<file path="src/rtl/wb_cmd_master.sv">
// wb_cmd_master: turns a byte-stream command protocol into single-beat
// Wishbone B4 pipelined accesses and returns status/read data as bytes.
// Commands are little-endian: 0x01 A0..A3 D0..D3 (write), 0x02 A0..A3 (read).
// Responses: 0x06 write ok, 4 data bytes for a read, 0x15 bus error/timeout,
// 0x3F unknown opcode.
module wb_cmd_master #(
  parameter int TIMEOUT = 1024,
  parameter int ADDR_W  = 32
) (
  input  logic              clk,
  input  logic              rst,
  input  logic [7:0]        rx_data,
  input  logic              rx_valid,
  output logic              rx_ready,
  output logic [7:0]        tx_data,
  output logic              tx_valid,
  input  logic              tx_ready,
  output logic              wb_cyc,
  output logic              wb_stb,
  output logic              wb_we,
  output logic [3:0]        wb_sel,
  output logic [ADDR_W-1:0] wb_adr,
  output logic [31:0]       wb_dat_o,
  input  logic [31:0]       wb_dat_i,
  input  logic              wb_ack,
  input  logic              wb_err,
  input  logic              wb_stall,
  output logic              busy
);

  // The timeout counter only has to reach TIMEOUT-1.
  localparam int            TW    = (TIMEOUT > 2) ? $clog2(TIMEOUT) : 1;
  localparam logic [TW-1:0] TLAST = TW'(TIMEOUT - 1);

  localparam logic [7:0] OP_WRITE = 8'h01;
  localparam logic [7:0] OP_READ  = 8'h02;
  localparam logic [7:0] RSP_ACK  = 8'h06;
  localparam logic [7:0] RSP_NAK  = 8'h15;
  localparam logic [7:0] RSP_BAD  = 8'h3F;

  typedef enum logic [2:0] {
    S_IDLE,
    S_ADDR,
    S_WDATA,
    S_BUS,
    S_RESP,
    S_RDATA
  } state_t;

  state_t        state_reg, state_next;
  logic [1:0]    cnt_reg, cnt_next;
  logic [1:0]    cnt_plus;
  logic [TW-1:0] tcnt_reg, tcnt_next;
  logic          we_reg, we_next;
  logic          cyc_reg, cyc_next;
  logic          stb_reg, stb_next;
  logic [3:0]    sel_reg, sel_next;
  logic [31:0]   adr_reg, adr_next;
  logic [31:0]   dat_o_reg, dat_o_next;
  logic [31:0]   rdat_reg, rdat_next;
  logic [7:0]    tx_data_reg, tx_data_next;
  logic          tx_valid_reg, tx_valid_next;
  logic          rx_ready_reg, rx_ready_next;

  logic          rx_fire;
  logic          tx_fire;

  assign rx_fire = rx_valid && rx_ready_reg;
  assign tx_fire = tx_valid_reg && tx_ready;

  // Next-state and next-output logic; every register holds unless a case below moves it.
  always_comb begin
    state_next    = state_reg;
    cnt_next      = cnt_reg;
    tcnt_next     = tcnt_reg;
    we_next       = we_reg;
    cyc_next      = cyc_reg;
    stb_next      = stb_reg;
    sel_next      = sel_reg;
    adr_next      = adr_reg;
    dat_o_next    = dat_o_reg;
    rdat_next     = rdat_reg;
    tx_data_next  = tx_data_reg;
    tx_valid_next = tx_valid_reg;
    cnt_plus      = cnt_reg + 2'd1;

    case (state_reg)
      S_IDLE: begin
        if (rx_fire) begin
          if (rx_data == OP_WRITE || rx_data == OP_READ) begin
            we_next    = (rx_data == OP_WRITE);
            cnt_next   = 2'd0;
            state_next = S_ADDR;
          end else begin
            tx_data_next  = RSP_BAD;
            tx_valid_next = 1'b1;
            state_next    = S_RESP;
          end
        end
      end

      S_ADDR: begin
        if (rx_fire) begin
          adr_next[{cnt_reg, 3'b000} +: 8] = rx_data;
          cnt_next = cnt_plus;
          if (cnt_reg == 2'd3) begin
            if (we_reg) begin
              state_next = S_WDATA;
            end else begin
              // Reads start the bus cycle straight after the last address byte.
              cyc_next   = 1'b1;
              stb_next   = 1'b1;
              sel_next   = 4'hF;
              tcnt_next  = '0;
              state_next = S_BUS;
            end
          end
        end
      end

      S_WDATA: begin
        if (rx_fire) begin
          dat_o_next[{cnt_reg, 3'b000} +: 8] = rx_data;
          cnt_next = cnt_plus;
          if (cnt_reg == 2'd3) begin
            cyc_next   = 1'b1;
            stb_next   = 1'b1;
            sel_next   = 4'hF;
            tcnt_next  = '0;
            state_next = S_BUS;
          end
        end
      end

      S_BUS: begin
        tcnt_next = tcnt_reg + TW'(1);
        // The request is taken on the first edge the slave is not stalling.
        if (stb_reg && !wb_stall) begin
          stb_next = 1'b0;
        end
        // err is checked first so it wins over a simultaneous ack.
        if (wb_err) begin
          cyc_next      = 1'b0;
          stb_next      = 1'b0;
          tx_data_next  = RSP_NAK;
          tx_valid_next = 1'b1;
          state_next    = S_RESP;
        end else if (wb_ack) begin
          cyc_next      = 1'b0;
          stb_next      = 1'b0;
          tx_valid_next = 1'b1;
          if (we_reg) begin
            tx_data_next = RSP_ACK;
            state_next   = S_RESP;
          end else begin
            rdat_next    = wb_dat_i;
            cnt_next     = 2'd0;
            tx_data_next = wb_dat_i[7:0];
            state_next   = S_RDATA;
          end
        end else if (tcnt_reg == TLAST) begin
          // Abandon the cycle; a late ack lands in IDLE where it is ignored.
          cyc_next      = 1'b0;
          stb_next      = 1'b0;
          tx_data_next  = RSP_NAK;
          tx_valid_next = 1'b1;
          state_next    = S_RESP;
        end
      end

      S_RESP: begin
        if (tx_fire) begin
          tx_valid_next = 1'b0;
          state_next    = S_IDLE;
        end
      end

      S_RDATA: begin
        if (tx_fire) begin
          if (cnt_reg == 2'd3) begin
            cnt_next      = 2'd0;
            tx_valid_next = 1'b0;
            state_next    = S_IDLE;
          end else begin
            cnt_next     = cnt_plus;
            tx_data_next = rdat_reg[{cnt_plus, 3'b000} +: 8];
          end
        end
      end

      default: begin
        state_next = S_IDLE;
      end
    endcase

    // The receiver is only open while a command is being collected.
    rx_ready_next = (state_next == S_IDLE) || (state_next == S_ADDR) ||
                    (state_next == S_WDATA);
  end

  // State and output registers; reset also discards any partial command.
  always_ff @(posedge clk) begin
    if (rst) begin
      state_reg    <= S_IDLE;
      cnt_reg      <= 2'd0;
      tcnt_reg     <= '0;
      we_reg       <= 1'b0;
      cyc_reg      <= 1'b0;
      stb_reg      <= 1'b0;
      sel_reg      <= 4'h0;
      adr_reg      <= 32'h0;
      dat_o_reg    <= 32'h0;
      rdat_reg     <= 32'h0;
      tx_data_reg  <= 8'h0;
      tx_valid_reg <= 1'b0;
      rx_ready_reg <= 1'b0;
    end else begin
      state_reg    <= state_next;
      cnt_reg      <= cnt_next;
      tcnt_reg     <= tcnt_next;
      we_reg       <= we_next;
      cyc_reg      <= cyc_next;
      stb_reg      <= stb_next;
      sel_reg      <= sel_next;
      adr_reg      <= adr_next;
      dat_o_reg    <= dat_o_next;
      rdat_reg     <= rdat_next;
      tx_data_reg  <= tx_data_next;
      tx_valid_reg <= tx_valid_next;
      rx_ready_reg <= rx_ready_next;
    end
  end

  // The command always carries 32 address bits; fit them to the bus width.
  generate
    if (ADDR_W <= 32) begin : g_adr_narrow
      assign wb_adr = adr_reg[ADDR_W-1:0];
    end else begin : g_adr_wide
      assign wb_adr = {{(ADDR_W-32){1'b0}}, adr_reg};
    end
  endgenerate

  assign wb_cyc   = cyc_reg;
  assign wb_stb   = stb_reg;
  assign wb_we    = we_reg;
  assign wb_sel   = sel_reg;
  assign wb_dat_o = dat_o_reg;
  assign tx_data  = tx_data_reg;
  assign tx_valid = tx_valid_reg;
  assign rx_ready = rx_ready_reg;
  assign busy     = (state_reg != S_IDLE);

endmodule

</file>
<file path="config.mk">
export PLATFORM = ihp-sg13g2
export DESIGN_NAME = wb_cmd_master
export DESIGN_NICKNAME = d
export VERILOG_FILES = /design/src/rtl/wb_cmd_master.sv
export SDC_FILE = /design/constraint.sdc
export NUM_CORES = 1
export LEC_CHECK = 0
export BUFFER_PORTS_ARGS = -buffer_cell sg13g2_buf_2
export CAP_MARGIN = 20
export CORE_ASPECT_RATIO = 0.7
export CORE_UTILIZATION = 58
export CTS_BUF_LIST = sg13g2_buf_8
export DETAILED_ROUTE_END_ITERATION = 10
export PLACE_DENSITY = 0.9
export REMOVE_ABC_BUFFERS = 1
export SLEW_MARGIN = 0
export SYNTH_ARGS = -nofsm -noshare
export SYNTH_HDL_FRONTEND = slang
export SYNTH_SLANG_ARGS = --single-unit
</file>
<file path="constraint.sdc">
create_clock -name clk -period 1.9 [get_ports clk]
set_input_delay 0.285 -clock clk [delete_from_list [all_inputs] [get_ports clk]]
set_output_delay 0.285 -clock clk [all_outputs]
set_load 0.01 [all_outputs]
</file>
### After elaboration in Yosys (flattened, before gate mapping)

Index checks and enable logic that the tools add are counted.

| cells by class | value |
|---|---|
| eq/ne operators | 29 |
| mux-type cells | 70 |
| bitwise operators | 2 |
| reductions and logical operators | 27 |
| shift operators | 3 |
| $add $sub $neg | 3 |

Operators with widths:

| cell | count |
|---|---|
| $bwmux 32 | 2 |
| $mux 8 | 8 |
| $mux 10 | 5 |
| $mux 3 | 12 |
| $shift 8x7->32 const A | 1 |
| $shiftx 32x6->8 | 1 |
| $shiftx 8x7->32 | 1 |
| $ne 2x2->1 const B | 15 |
| $pmux 10 s3 | 1 |
| $pmux 8 s3 | 1 |
| $mux 1 | 22 |
| $reduce_and 7->1 | 3 |
| $mux 4 | 5 |
| $pmux 3 s6 | 1 |
| $reduce_and 6->1 | 3 |
| $mux 2 | 8 |
| $add 10x1->10 const B | 1 |
| $eq 10x10->1 const B | 1 |
| $eq 3x2->1 const B | 3 |
| $reduce_bool 3->1 | 3 |
| $eq 8x1->1 const B | 1 |
| $eq 8x2->1 const B | 1 |
| $pmux 2 s4 | 1 |
| $pmux 4 s2 | 1 |
| 22 further kinds | 33 |

| word-level totals | value |
|---|---|
| logic and storage cells | 147 |
| bits in registers | 128 |
| input bits | 47 |
| output and inout port bits | 82 |

### Depth between registers and ports, before layout

Gate-level depths: netlist of run 1.

| logic depth | value |
|---|---|
| word-level depth | 8 |
| depth in mapped cells | 10 |
| depth with buffers taken out | 7 |

### Least setup slack after synthesis of run 1

OpenSTA, ideal clock, no wires.

| path | value |
|---|---|
| path type | input to register |
| start | input rx_data[7] |
| end | register tx_data_reg[7] (netlist: tx_data[7]) |
| stages on the path | 9 |
| slack | 0.595 ns |
| setup time | 0.125 ns |
| arrival | 1.180 ns |
| required time | 1.775 ns |
| path buffers | 3 |
| cells stage by stage | buf_4 or4_1 nor4_2 a221oi_1 nand3_1 buf_4 buf_16 nor2b_1 nor3_2 |

| between the ends | value |
|---|---|
| cells in the longest elaborated chain, start to end | 4 |
| elaborated cells on any way between the ends | 5 |
| classes of those cells | eq/ne (3); reduce/logical (2) |

RTL lines:

| item | line | RTL |
|---|---|---|
| start: declaration | 12 | `input logic [7:0] rx_data,` |
| $eq 8x1->1 / $eq 8x2->1 (equally long branches) | 90 | `if (rx_data == OP_WRITE \|\| rx_data == OP_READ) begin` |
| $logic_or 1x1->1 (*) | 90 |  |
| $ne 2x2->1 (no source line) (*) | -- |  |
| $reduce_and 6->1 (no source line) (*) | -- |  |
| end signal: assignment | 228 | `tx_data_reg <= tx_data_next;` |
| end: declaration | 61 | `logic [7:0] tx_data_reg, tx_data_next;` |

Mark *: on every way between the ends. The rest lies on a longest branch, timed or not.
A chain may end at the register's enable or synchronous reset.

### Worst setup path after layout of run 1

| path | value |
|---|---|
| start | register state_reg[1] |
| end | register rdat_reg[30] |

| between the ends | value |
|---|---|
| cells in the longest elaborated chain, start to end | 2 |

RTL lines:

| item | line | RTL |
|---|---|---|
| start: declaration | 50 | `state_t state_reg, state_next;` |
| start signal: assignment | 218 | `state_reg <= state_next;` |
| $eq 3x2->1 | 87 | `case (state_reg)` |
| $reduce_and 4->1 (no source line) | -- |  |
| end signal: assignment | 227 | `rdat_reg <= rdat_next;` |
| end: declaration | 60 | `logic [31:0] rdat_reg, rdat_next;` |

Every way passes these cells.

==> impl_metrics.csv, run 1 <==
group,metric,value,unit
final_layout,regArea,0.00612,mm^2
timing,relSlewSlack,0.881,
worst_setup_path,critical_path_class,"flop to flop",
global_route,grt_max_degree,17,
drt,drtPass1Iterations,5,
floorplan,core_area,0.0188,mm^2
final_layout,fin_cells,977,
final_layout,fin_nets,1023,
timing,fmax,614,MHz
timing,tns,0,ns
cts,cts_setup_buffers,0,
worst_setup_path,rr_worst_depth,8,
timing,final.min_clock_period,1.63,ns
drt,route.detailed.drc,0,
floorplan,io_pins,129,
cts,path_clk_slew,0.02,ns
global_route,gr-total-overflow,0,
place,port_buffers,128,
cts,cts_tree,"done",
logic_synthesis,ys_types,39,
floorplan,rows,30,
drt,vias,5490,
drt,drt_iter0_drc,401,
power,vdd_drop_max,17.1,mV
drt,viasPerCell,5.62,
power,powerDensity,463,mW/mm^2
worst_setup_path,crit_required,2.06,ns
worst_setup_path,path_cells,"buf_1 -> nand3b_1 -> buf_1 -> nor3_1 -> buf_2 -> buf_1 -> nand2_1 -> a21oi_1",
worst_setup_path,cp_slowest_cell,"nor3_1",
worst_setup_path,cpMostUsedCell,"buf_1",
logic_synthesis,ys_warn_count,1,
logic_synthesis,yosys.area.top_type,"dfrbpq_1",
floorplan,die_w,202,um
drt,drtAntennaViolNets,0,
logic_synthesis,synth_ff_type,"dfrbpq_1",
final_layout,drive_gt1_frac,0.209,
global_route,grt_use_total,0.106,
worst_setup_path,setup.worst_path.end,"rdat_reg[30]$_SDFFE_PP0P_",
final_layout,n_antenna_cell,0,
worst_setup_path,r2r_end,"rdat_reg[30]$_SDFFE_PP0P_",
timing,clock_skew,0.00538,ns
place,globalplace.congestion,0.512,
worst_setup_path,critPathTopFamily,"buffers and inverters",
status,status,"complete, but fails checks",
worst_setup_path,crit_fanout,8,
hold_path,hold_class,"primary input to flop",
timing,setup_viol,0,
global_route,grt_pass1_wl,38200,um
worst_setup_path,startpoint_type,"flop",
logic_synthesis,ys_ff_latch,125,
worst_setup_path,cp-end-kind,"flop",
floorplan,tap_cells,0,
floorplan,start_util,0.599,
power,power_leakage,367,nW
worst_setup_path,critical_path_depth,8,
logic_synthesis,synth_top_area_frac,0.543,
status,violations,"fanout limit",
floorplan,die_area,0.0306,mm^2
worst_setup_path,max_stage_delay,0.26,ns
global_route,grt_pass1_vias,5644,
timing,finalHoldViolations,0,
final_layout,fillers,838,
global_route,antenna_found_initial,0,
drt,wl_per_cell,24.6,um
cts,cts.path.max_buffers,3,
cts,cts.sinks,125,
worst_setup_path,rrSetupSlack,0.27,ns
timing,drv_fanout,1,
timing,slew_violations,0,
drt,wirelength,24100,um
logic_synthesis,ys_seq_area_frac,0.543,
logic_synthesis,syn_area,0.0113,mm^2
cts,ctsHoldBuffers,0,
logic_synthesis,yosys-top-cells-area,"dfrbpq_1 54%, nand2_1 11%, a21oi_1 9.3%, o21ai_1 3.9%, mux4_1 2.7%",
logic_synthesis,synth_cells,668,
cts,post_cts_resized,0,
cts,clkLatencyLatePin,0.30,ns
place,dp.cells,925,
cts,cts_buffers,49,
place,dpl_cell_area,0.0131,mm^2
job,drv_cap,0,
worst_setup_path,r2r-start,"state_reg[1]$_SDFF_PP0_",
timing,worst_pin_slew,0.298,ns
power,finalPower,6.63,mW
final_layout,final_area,0.0143,mm^2
timing,grt_setup_unrepaired,"false",
final_layout,area_growth,26.9,%
cts,root_buffer,"buf_8",
worst_setup_path,startpoint,"state_reg[1]$_SDFF_PP0_",
floorplan,die_h,152,um
final_layout,multi_input_area,0.00441,mm^2
place,dp_hpwl,18000,um
worst_setup_path,crit_arrival,1.79,ns
cts,htreeDepth,5,
timing,fin_crit_sh,0.857,
logic_synthesis,avgSynthCellArea,16.9,um^2
worst_setup_path,path_buf_inv,4,
[final cells by class]
class	count	share of cell area
inverters	9	0.00355
repair buffers	194	0.115
multi-input cells	472	0.308
flip-flops and latches	125	0.428
clock buffers	49	0.0808
clock inverters	3	0.00114
tie cells	125	0.0634
[cells in the mapped netlist (2+ instances only)]
cell	n
a221oi_1	6
buf_1	30
buf_8	5
buf_4	7
or2_2	4
inv_1	8
nand2b_1	24
and2_1	9
xor2_1	8
or3_1	3
or2_1	3
or4_1	2
nand4_1	4
nor2_2	8
nand3_1	10
dfrbpq_1	125
nor2_1	19
a22oi_1	4
nand2_1	167
nor3_2	5
buf_2	16
nor2b_1	7
mux4_1	8
a21o_1	2
buf_16	2
o21ai_1	49
a21oi_1	115
nor3_1	7
[layout by cell type (no fill, tap or decap), types with 4 or more instances in the layout]
cell | netlist | layout
nand4_1 | 4 | 4
a22oi_1 | 4 | 4
nor2_2 | 8 | 8
buf_1 | 30 | 60
o21ai_1 | 49 | 49
nand2b_1 | 24 | 24
nor2b_1 | 7 | 7
or2_2 | 4 | 4
nand2_1 | 167 | 167
and2_1 | 9 | 9
tiehi | 1 | 125
a21oi_1 | 115 | 115
xor2_1 | 8 | 8
mux4_1 | 8 | 8
inv_1 | 8 | 11
a221oi_1 | 6 | 6
dfrbpq_1 | 125 | 125
buf_2 | 16 | 134
nor3_1 | 7 | 7
buf_8 | 5 | 49
nor2_1 | 19 | 19
nand3_1 | 10 | 10
nor3_2 | 5 | 5
[report_power, final]
group	internal (mW)	switching, mW
logic	0.0887	0.150
registers	3.60	0.0137
clock network	1.89	0.891
[metal layers]
| metal | GRT usage | wire length (um) | up-vias | share of wire |
|---|---|---|---|---|
| Metal5 | 0 | 0 | - | 0 |
| Metal4 | 0 | 762 | 0 | 0.032 |
| Metal3 | 0.159 | 10200 | 170 | 0.42 |
| Metal2 | 0.281 | 13100 | 2478 | 0.55 |
| Metal1 | - | - | 2842 | - |
[cell families after synthesis]
group / Yosys count / synth area share
flops: 125 / 0.543
simple gates: 278 / 0.205
buf+inv: 70 / 0.0655
mux: 9 / 0.0286
other cells: 1 / 0.000644
xor+xnor: 9 / 0.0116
compound gates: 176 / 0.146
[stage by stage]
step | util | hold slack, ns | worst slack [ns]
after floorplan | - | 0.271 | -0.284
after global placement | 0.698 | 0.287 | 0.384
after detailed placement | 0.698 | 0.291 | 0.312
after CTS | 0.760 | 0.143 | 0.314
after global routing | 0.760 | 0.136 | 0.166
final | 0.760 | 0.155 | 0.271
[tightest hold or removal path, delay by kind of cell]
family	cells	cell delay [ns]
simple gates	1	0.03
compound gates	1	0.05
buf+inv	1	0.06
[how the worst min path moves through the flow]
stage | to | slack [ns] | startpoint | depth (start not counted)
detailed placement | wb_dat_o[30]$_SDFFE_PP0P_ | 0.29 | wb_dat_o[30]$_SDFFE_PP0P_ | 2
CTS | rdat_reg[14]$_SDFFE_PP0P_ | 0.14 | wb_dat_i[14] | 3
global placement | rdat_reg[30]$_SDFFE_PP0P_ | 0.29 | rdat_reg[30]$_SDFFE_PP0P_ | 2
finish | rdat_reg[28]$_SDFFE_PP0P_ | 0.15 | wb_dat_i[28] | 3
floorplan | rdat_reg[16]$_SDFFE_PP0P_ | 0.27 | rdat_reg[16]$_SDFFE_PP0P_ | 2
global route | rdat_reg[22]$_SDFFE_PP0P_ | 0.14 | wb_dat_i[22] | 3
Note: power is estimated with default switching activity, not from simulation.
==> run 2: changes to the inputs <==
CORE_UTILIZATION = 55   (was 58)
PLACE_DENSITY = 0.86   (was 0.9)
==> impl_metrics.csv, run 2 (synthesis gave the netlist of run 1 again) <==
group,metric,value,unit
status,status,"complete, but fails checks",
status,violations,"fanout limit",
power,powerDensity,462,mW/mm^2
timing,relSlewSlack,0.871,
global_route,grt_use_total,0.104,
floorplan,tap_cells,0,
hold_path,min_to,"rdat_reg[30]$_SDFFE_PP0P_",
cts,cts.path.max_buffers,3,
timing,fin_crit_sh,0.904,
floorplan,die_h,155,um
final_layout,layout_commonest_cell,"nand2_1",
cts,cts_buffers,49,
drt,drt_iter0_drc,342,
hold_path,hold_class,"primary input to flop",
timing,fmax,582,MHz
worst_setup_path,rrSetupSlack,0.18,ns
final_layout,fin_cells,979,
power,vdd_drop_max,7.86,mV
floorplan,start_util,0.565,
drt,route.detailed.drc,0,
drt,vias,5472,
place,port_buffers,128,
cts,root_buffer,"buf_8",
timing,drv_fanout,1,
place,dp.cells,927,
timing,setup_viol,0,
timing,tns,0,ns
worst_setup_path,crit_fanout,8,
worst_setup_path,r2r-start,"state_reg[0]$_SDFF_PP0_",
cts,htreeDepth,5,
timing,grt_setup_unrepaired,"false",
worst_setup_path,cp-end-kind,"flop",
place,globalplace.congestion,0.507,
drt,drtPass1Iterations,4,
worst_setup_path,startpoint_type,"flop",
timing,slew_violations,0,
worst_setup_path,crit_arrival,1.88,ns
cts,cts_tree,"done",
floorplan,rows,31,
timing,finalHoldViolations,0,
final_layout,fillers,927,
global_route,antenna_found_initial,0,
worst_setup_path,r2r_end,"tx_data[2]$_SDFFE_PP0P_",
final_layout,fin_nets,1025,
final_layout,n_antenna_cell,0,
final_layout,drive_gt1_frac,0.207,
floorplan,die_area,0.0319,mm^2
drt,viasPerCell,5.59,
timing,final.min_clock_period,1.72,ns
drt,wl_per_cell,25.0,um
cts,cts_setup_buffers,0,
floorplan,die_w,206,um
power,power_leakage,435,nW
global_route,grt_max_degree,17,
worst_setup_path,rr_worst_depth,8,
cts,post_cts_resized,0,
final_layout,area_growth,27.3,%
global_route,grt_pass1_vias,5628,
drt,wirelength,24500,um
final_layout,multi_input_area,0.00441,mm^2
final_layout,final_cell_mix,"167 x nand2_1, 130 x buf_2, 125 x dfrbpq_1, 125 x tiehi, 115 x a21oi_1",
cts,path_clk_slew,0.03,ns
place,dp_hpwl,18500,um
cts,ctsHoldBuffers,0,
global_route,grt_pass1_wl,38300,um
cts,clkLatencyLatePin,0.30,ns
final_layout,fin_util,0.719,
cts,cts.sinks,125,
timing,clock_skew,0.00865,ns
worst_setup_path,critical_path_class,"flop to flop",
final_layout,regArea,0.00612,mm^2
job,drv_cap,0,
timing,worst_pin_slew,0.325,ns
drt,drtAntennaViolNets,0,
floorplan,io_pins,129,
worst_setup_path,crit_required,2.06,ns
hold_path,hp-start,"wb_dat_i[30]",
floorplan,core_area,0.0200,mm^2
hold_path,hold_depth,3,
global_route,gr-total-overflow,0,
[run 2: cell types whose count changed in the layout (fill, tap and decap cells not counted), sizes merged]
cell and delta:
buf +2
[run 2: area by class of cell]
cell class | count | area share
tie cells | 125 | 0.0632
multi-input cells | 472 | 0.307
clock buffers | 49 | 0.0805
repair buffers | 196 | 0.118
clock inverters | 3 | 0.00114
flip-flops and latches | 125 | 0.427
inverters | 9 | 0.00354
[run 2: stage by stage]
step | setup WS [ns] | cell area, um^2 | total power, mW | hold slack [ns]
after floorplan | -0.284 | 11500 | 3.74 | 0.271
after global placement | 0.332 | 13200 | 3.87 | 0.286
after detailed placement | 0.222 | 13200 | 3.87 | 0.291
after CTS | 0.217 | 14400 | 6.63 | 0.147
after global routing | 0.0210 | 14400 | 6.80 | 0.148
final | 0.182 | 14400 | 6.63 | 0.160
[run 2: critical path: stages, from the launching register on]
cell	delay, ns
dfrbpq_1	0.23
buf_1	0.17
nand3b_1	0.29
and2_1	0.17
o21ai_1	0.05
nand3_1	0.25
buf_2	0.19
or2_2	0.15
a21oi_1	0.09
[run 2: worst max-delay path by stage]
stage	from	endpoint	slack (ns)
finish	state_reg[0]$_SDFF_PP0_	tx_data[2]$_SDFFE_PP0P_	0.18
detailed placement	state_reg[0]$_SDFF_PP0_	tx_data[7]$_SDFFE_PP0P_	0.22
global route	state_reg[0]$_SDFF_PP0_	tx_data[7]$_SDFFE_PP0P_	0.02
floorplan	state_reg[2]$_SDFF_PP0_	tx_data[3]$_SDFFE_PP0P_	-0.28
CTS	state_reg[0]$_SDFF_PP0_	tx_data[2]$_SDFFE_PP0P_	0.22
global placement	state_reg[1]$_SDFF_PP0_	tx_data[7]$_SDFFE_PP0P_	0.33
[run 2: layer usage]
metal	track usage	vias to the layer above	share of wire	wire length (um)
Metal3	0.164	135	0.43	10600
Metal4	0	0	0.030	732
Metal1	-	2858	-	-
Metal5	0	-	0	0
Metal2	0.263	2479	0.54	13200
[run 2: where the power goes]
| group | switching, mW | internal, mW |
|---|---|---|
| Sequential | 0.0144 | 3.60 |
| Combinational | 0.149 | 0.0893 |
| Clock | 0.886 | 1.89 |
| Total | 1.05 | 5.58 |
==> run 3: changes to the inputs <==
--- a/config.mk
+++ b/config.mk
@@ -7,5 +7,6 @@
 export LEC_CHECK = 0
+export ABC_CLOCK_PERIOD_IN_PS = 1900
 export BUFFER_PORTS_ARGS = -buffer_cell sg13g2_buf_2
 export CAP_MARGIN = 20
-export CORE_ASPECT_RATIO = 0.7
+export CORE_ASPECT_RATIO = 0.8
 export CORE_UTILIZATION = 55
==> constraint.sdc (replaced) <==
create_clock -name clk -period 1.9 [get_ports clk]
set_input_delay 0.19 -clock clk [delete_from_list [all_inputs] [get_ports clk]]
set_output_delay 0.19 -clock clk [all_outputs]
set_load 0.01 [all_outputs]
==> impl_metrics.csv, run 3 (synthesis gave the netlist of run 1 again) <==
group,metric,value,unit
worst_setup_path,startpoint_type,"flop",
worst_setup_path,max_stage_delay,0.27,ns
timing,drv_fanout,1,
floorplan,tap_cells,0,
timing,clock_skew,0.00710,ns
timing,fin_crit_sh,0.857,
final_layout,regArea,0.00612,mm^2
timing,worst_pin_slew,0.415,ns
worst_setup_path,rrSetupSlack,0.27,ns
worst_setup_path,crit_required,2.07,ns
power,vdd_drop_max,12.7,mV
worst_setup_path,rr_worst_depth,8,
power,finalPower,6.63,mW
timing,grt_setup_unrepaired,"false",
final_layout,fin_nets,1023,
cts,post_cts_resized,0,
hold_path,hp-start,"wb_dat_i[14]",
cts,cts.path.max_buffers,3,
job,drv_cap,0,
global_route,grt_use_total,0.101,
drt,wl_per_cell,24.2,um
power,power_leakage,431,nW
drt,wirelength,23700,um
final_layout,drive_gt1_frac,0.207,
floorplan,core_area,0.0199,mm^2
cts,htreeDepth,5,
place,globalplace.congestion,0.507,
place,dpl_cell_area,0.0131,mm^2
worst_setup_path,critPathTopFamily,"simple AND/OR/NAND/NOR gates",
status,violations,"fanout limit",
final_layout,multi_input_area,0.00441,mm^2
timing,relSlewSlack,0.834,
power,powerDensity,464,mW/mm^2
hold_path,hold_depth,3,
final_layout,fillers,914,
timing,tns,0,ns
worst_setup_path,critical_path_class,"flop to flop",
cts,cts_tree,"done",
drt,viasPerCell,5.71,
status,status,"complete, but fails checks",
floorplan,io_pins,129,
drt,vias,5577,
floorplan,rows,33,
place,port_buffers,128,
place,dp_hpwl,17600,um
drt,drtAntennaViolNets,0,
floorplan,die_w,195,um
floorplan,die_area,0.0318,mm^2
timing,whs,0.0618,ns
global_route,grt_max_degree,17,
timing,finalHoldViolations,0,
timing,slew_violations,0,
global_route,grt_pass1_wl,37500,um
cts,root_buffer,"buf_8",
cts,path_clk_slew,0.03,ns
worst_setup_path,r2r_end,"tx_data[2]$_SDFFE_PP0P_",
drt,drtPass1Iterations,5,
drt,route.detailed.drc,0,
worst_setup_path,r2r-start,"state_reg[1]$_SDFF_PP0_",
hold_path,min_to,"rdat_reg[14]$_SDFFE_PP0P_",
timing,final.min_clock_period,1.63,ns
drt,drt_iter0_drc,309,
worst_setup_path,path_buf_inv,2,
worst_setup_path,crit_arrival,1.80,ns
final_layout,final_area,0.0143,mm^2
final_layout,layout_commonest_cell,"nand2_1",
floorplan,start_util,0.567,
timing,worst_slack,0.271,ns
cts,cts_setup_buffers,0,
worst_setup_path,cpMostUsedCell,"buf_1",
cts,clkLatencyLatePin,0.30,ns
floorplan,die_h,163,um
final_layout,final_cell_mix,"167 x nand2_1, 132 x buf_2, 125 x dfrbpq_1, 125 x tiehi, 115 x a21oi_1",
global_route,gr-total-overflow,0,
timing,setup_viol,0,
final_layout,n_antenna_cell,0,
worst_setup_path,cp-end-kind,"flop",
worst_setup_path,cp_slowest_cell,"nand3_1",
hold_path,hold_class,"primary input to flop",
global_route,grt_pass1_vias,5647,
place,pre_cts_ws,0.362,ns
timing,fmax,614,MHz
cts,cts.sinks,125,
worst_setup_path,crit_fanout,8,
cts,ctsHoldBuffers,0,
cts,cts_buffers,49,
worst_setup_path,path_cells,"buf_1 -> nand3b_1 -> and2_1 -> o21ai_1 -> nand3_1 -> buf_1 -> or2_2 -> a21oi_1",
final_layout,area_growth,26.9,%
global_route,antenna_found_initial,0,
==> run 3: area by class of cell <==
class | instances | share of cell area
sequential | 125 | 0.428
multi-input combinational | 472 | 0.308
timing repair buffer | 194 | 0.115
clock buffer | 49 | 0.0808
tie | 125 | 0.0634
inverter | 9 | 0.00355
clock inverter | 3 | 0.00114
==> run 3: routing by layer <==
layer,vias to the layer above,wire length [um],global-route usage
Metal3,204,9820,0.152
Metal5,-,137,0
Metal4,16,981,0.000715
Metal1,2843,-,-
Metal2,2514,12700,0.266
==> run 3: how the worst max path moves through the flow <==
| stage | start | end | slack [ns] | cells after the start |
|---|---|---|---|---|
| 4_1_cts | state_reg[1]$_SDFF_PP0_ | tx_data[2]$_SDFFE_PP0P_ | 0.32 | 8 |
| 3_5_place_dp | state_reg[0]$_SDFF_PP0_ | tx_data[2]$_SDFFE_PP0P_ | 0.36 | 8 |
| 2_1_floorplan | state_reg[2]$_SDFF_PP0_ | tx_data[3]$_SDFFE_PP0P_ | -0.28 | 4 |
| 5_1_grt | state_reg[1]$_SDFF_PP0_ | tx_data[3]$_SDFFE_PP0P_ | 0.12 | 7 |
| 3_3_place_gp | state_reg[0]$_SDFF_PP0_ | tx_data[2]$_SDFFE_PP0P_ | 0.41 | 8 |
| 6_report | state_reg[1]$_SDFF_PP0_ | tx_data[2]$_SDFFE_PP0P_ | 0.27 | 8 |
==> run 3: worst reg2reg max path, stage delays in order (launching register included) <==
cell,delay [ns]
dfrbpq_1,0.20
buf_1,0.17
nand3b_1,0.25
and2_1,0.17
o21ai_1,0.05
nand3_1,0.27
buf_1,0.18
or2_2,0.15
a21oi_1,0.07
==> run 3: stage by stage <==
step	std cells	util
after floorplan	731	-
after global placement	925	0.661
after detailed placement	925	0.661
after CTS	977	0.720
after global routing	977	0.720
final	977	0.720
==> run 3: power breakdown <==
part           total, mW  internal, mW  switching [mW]
Sequential          3.62          3.60          0.0147
Clock               2.78          1.89           0.893
Combinational      0.236        0.0889           0.147
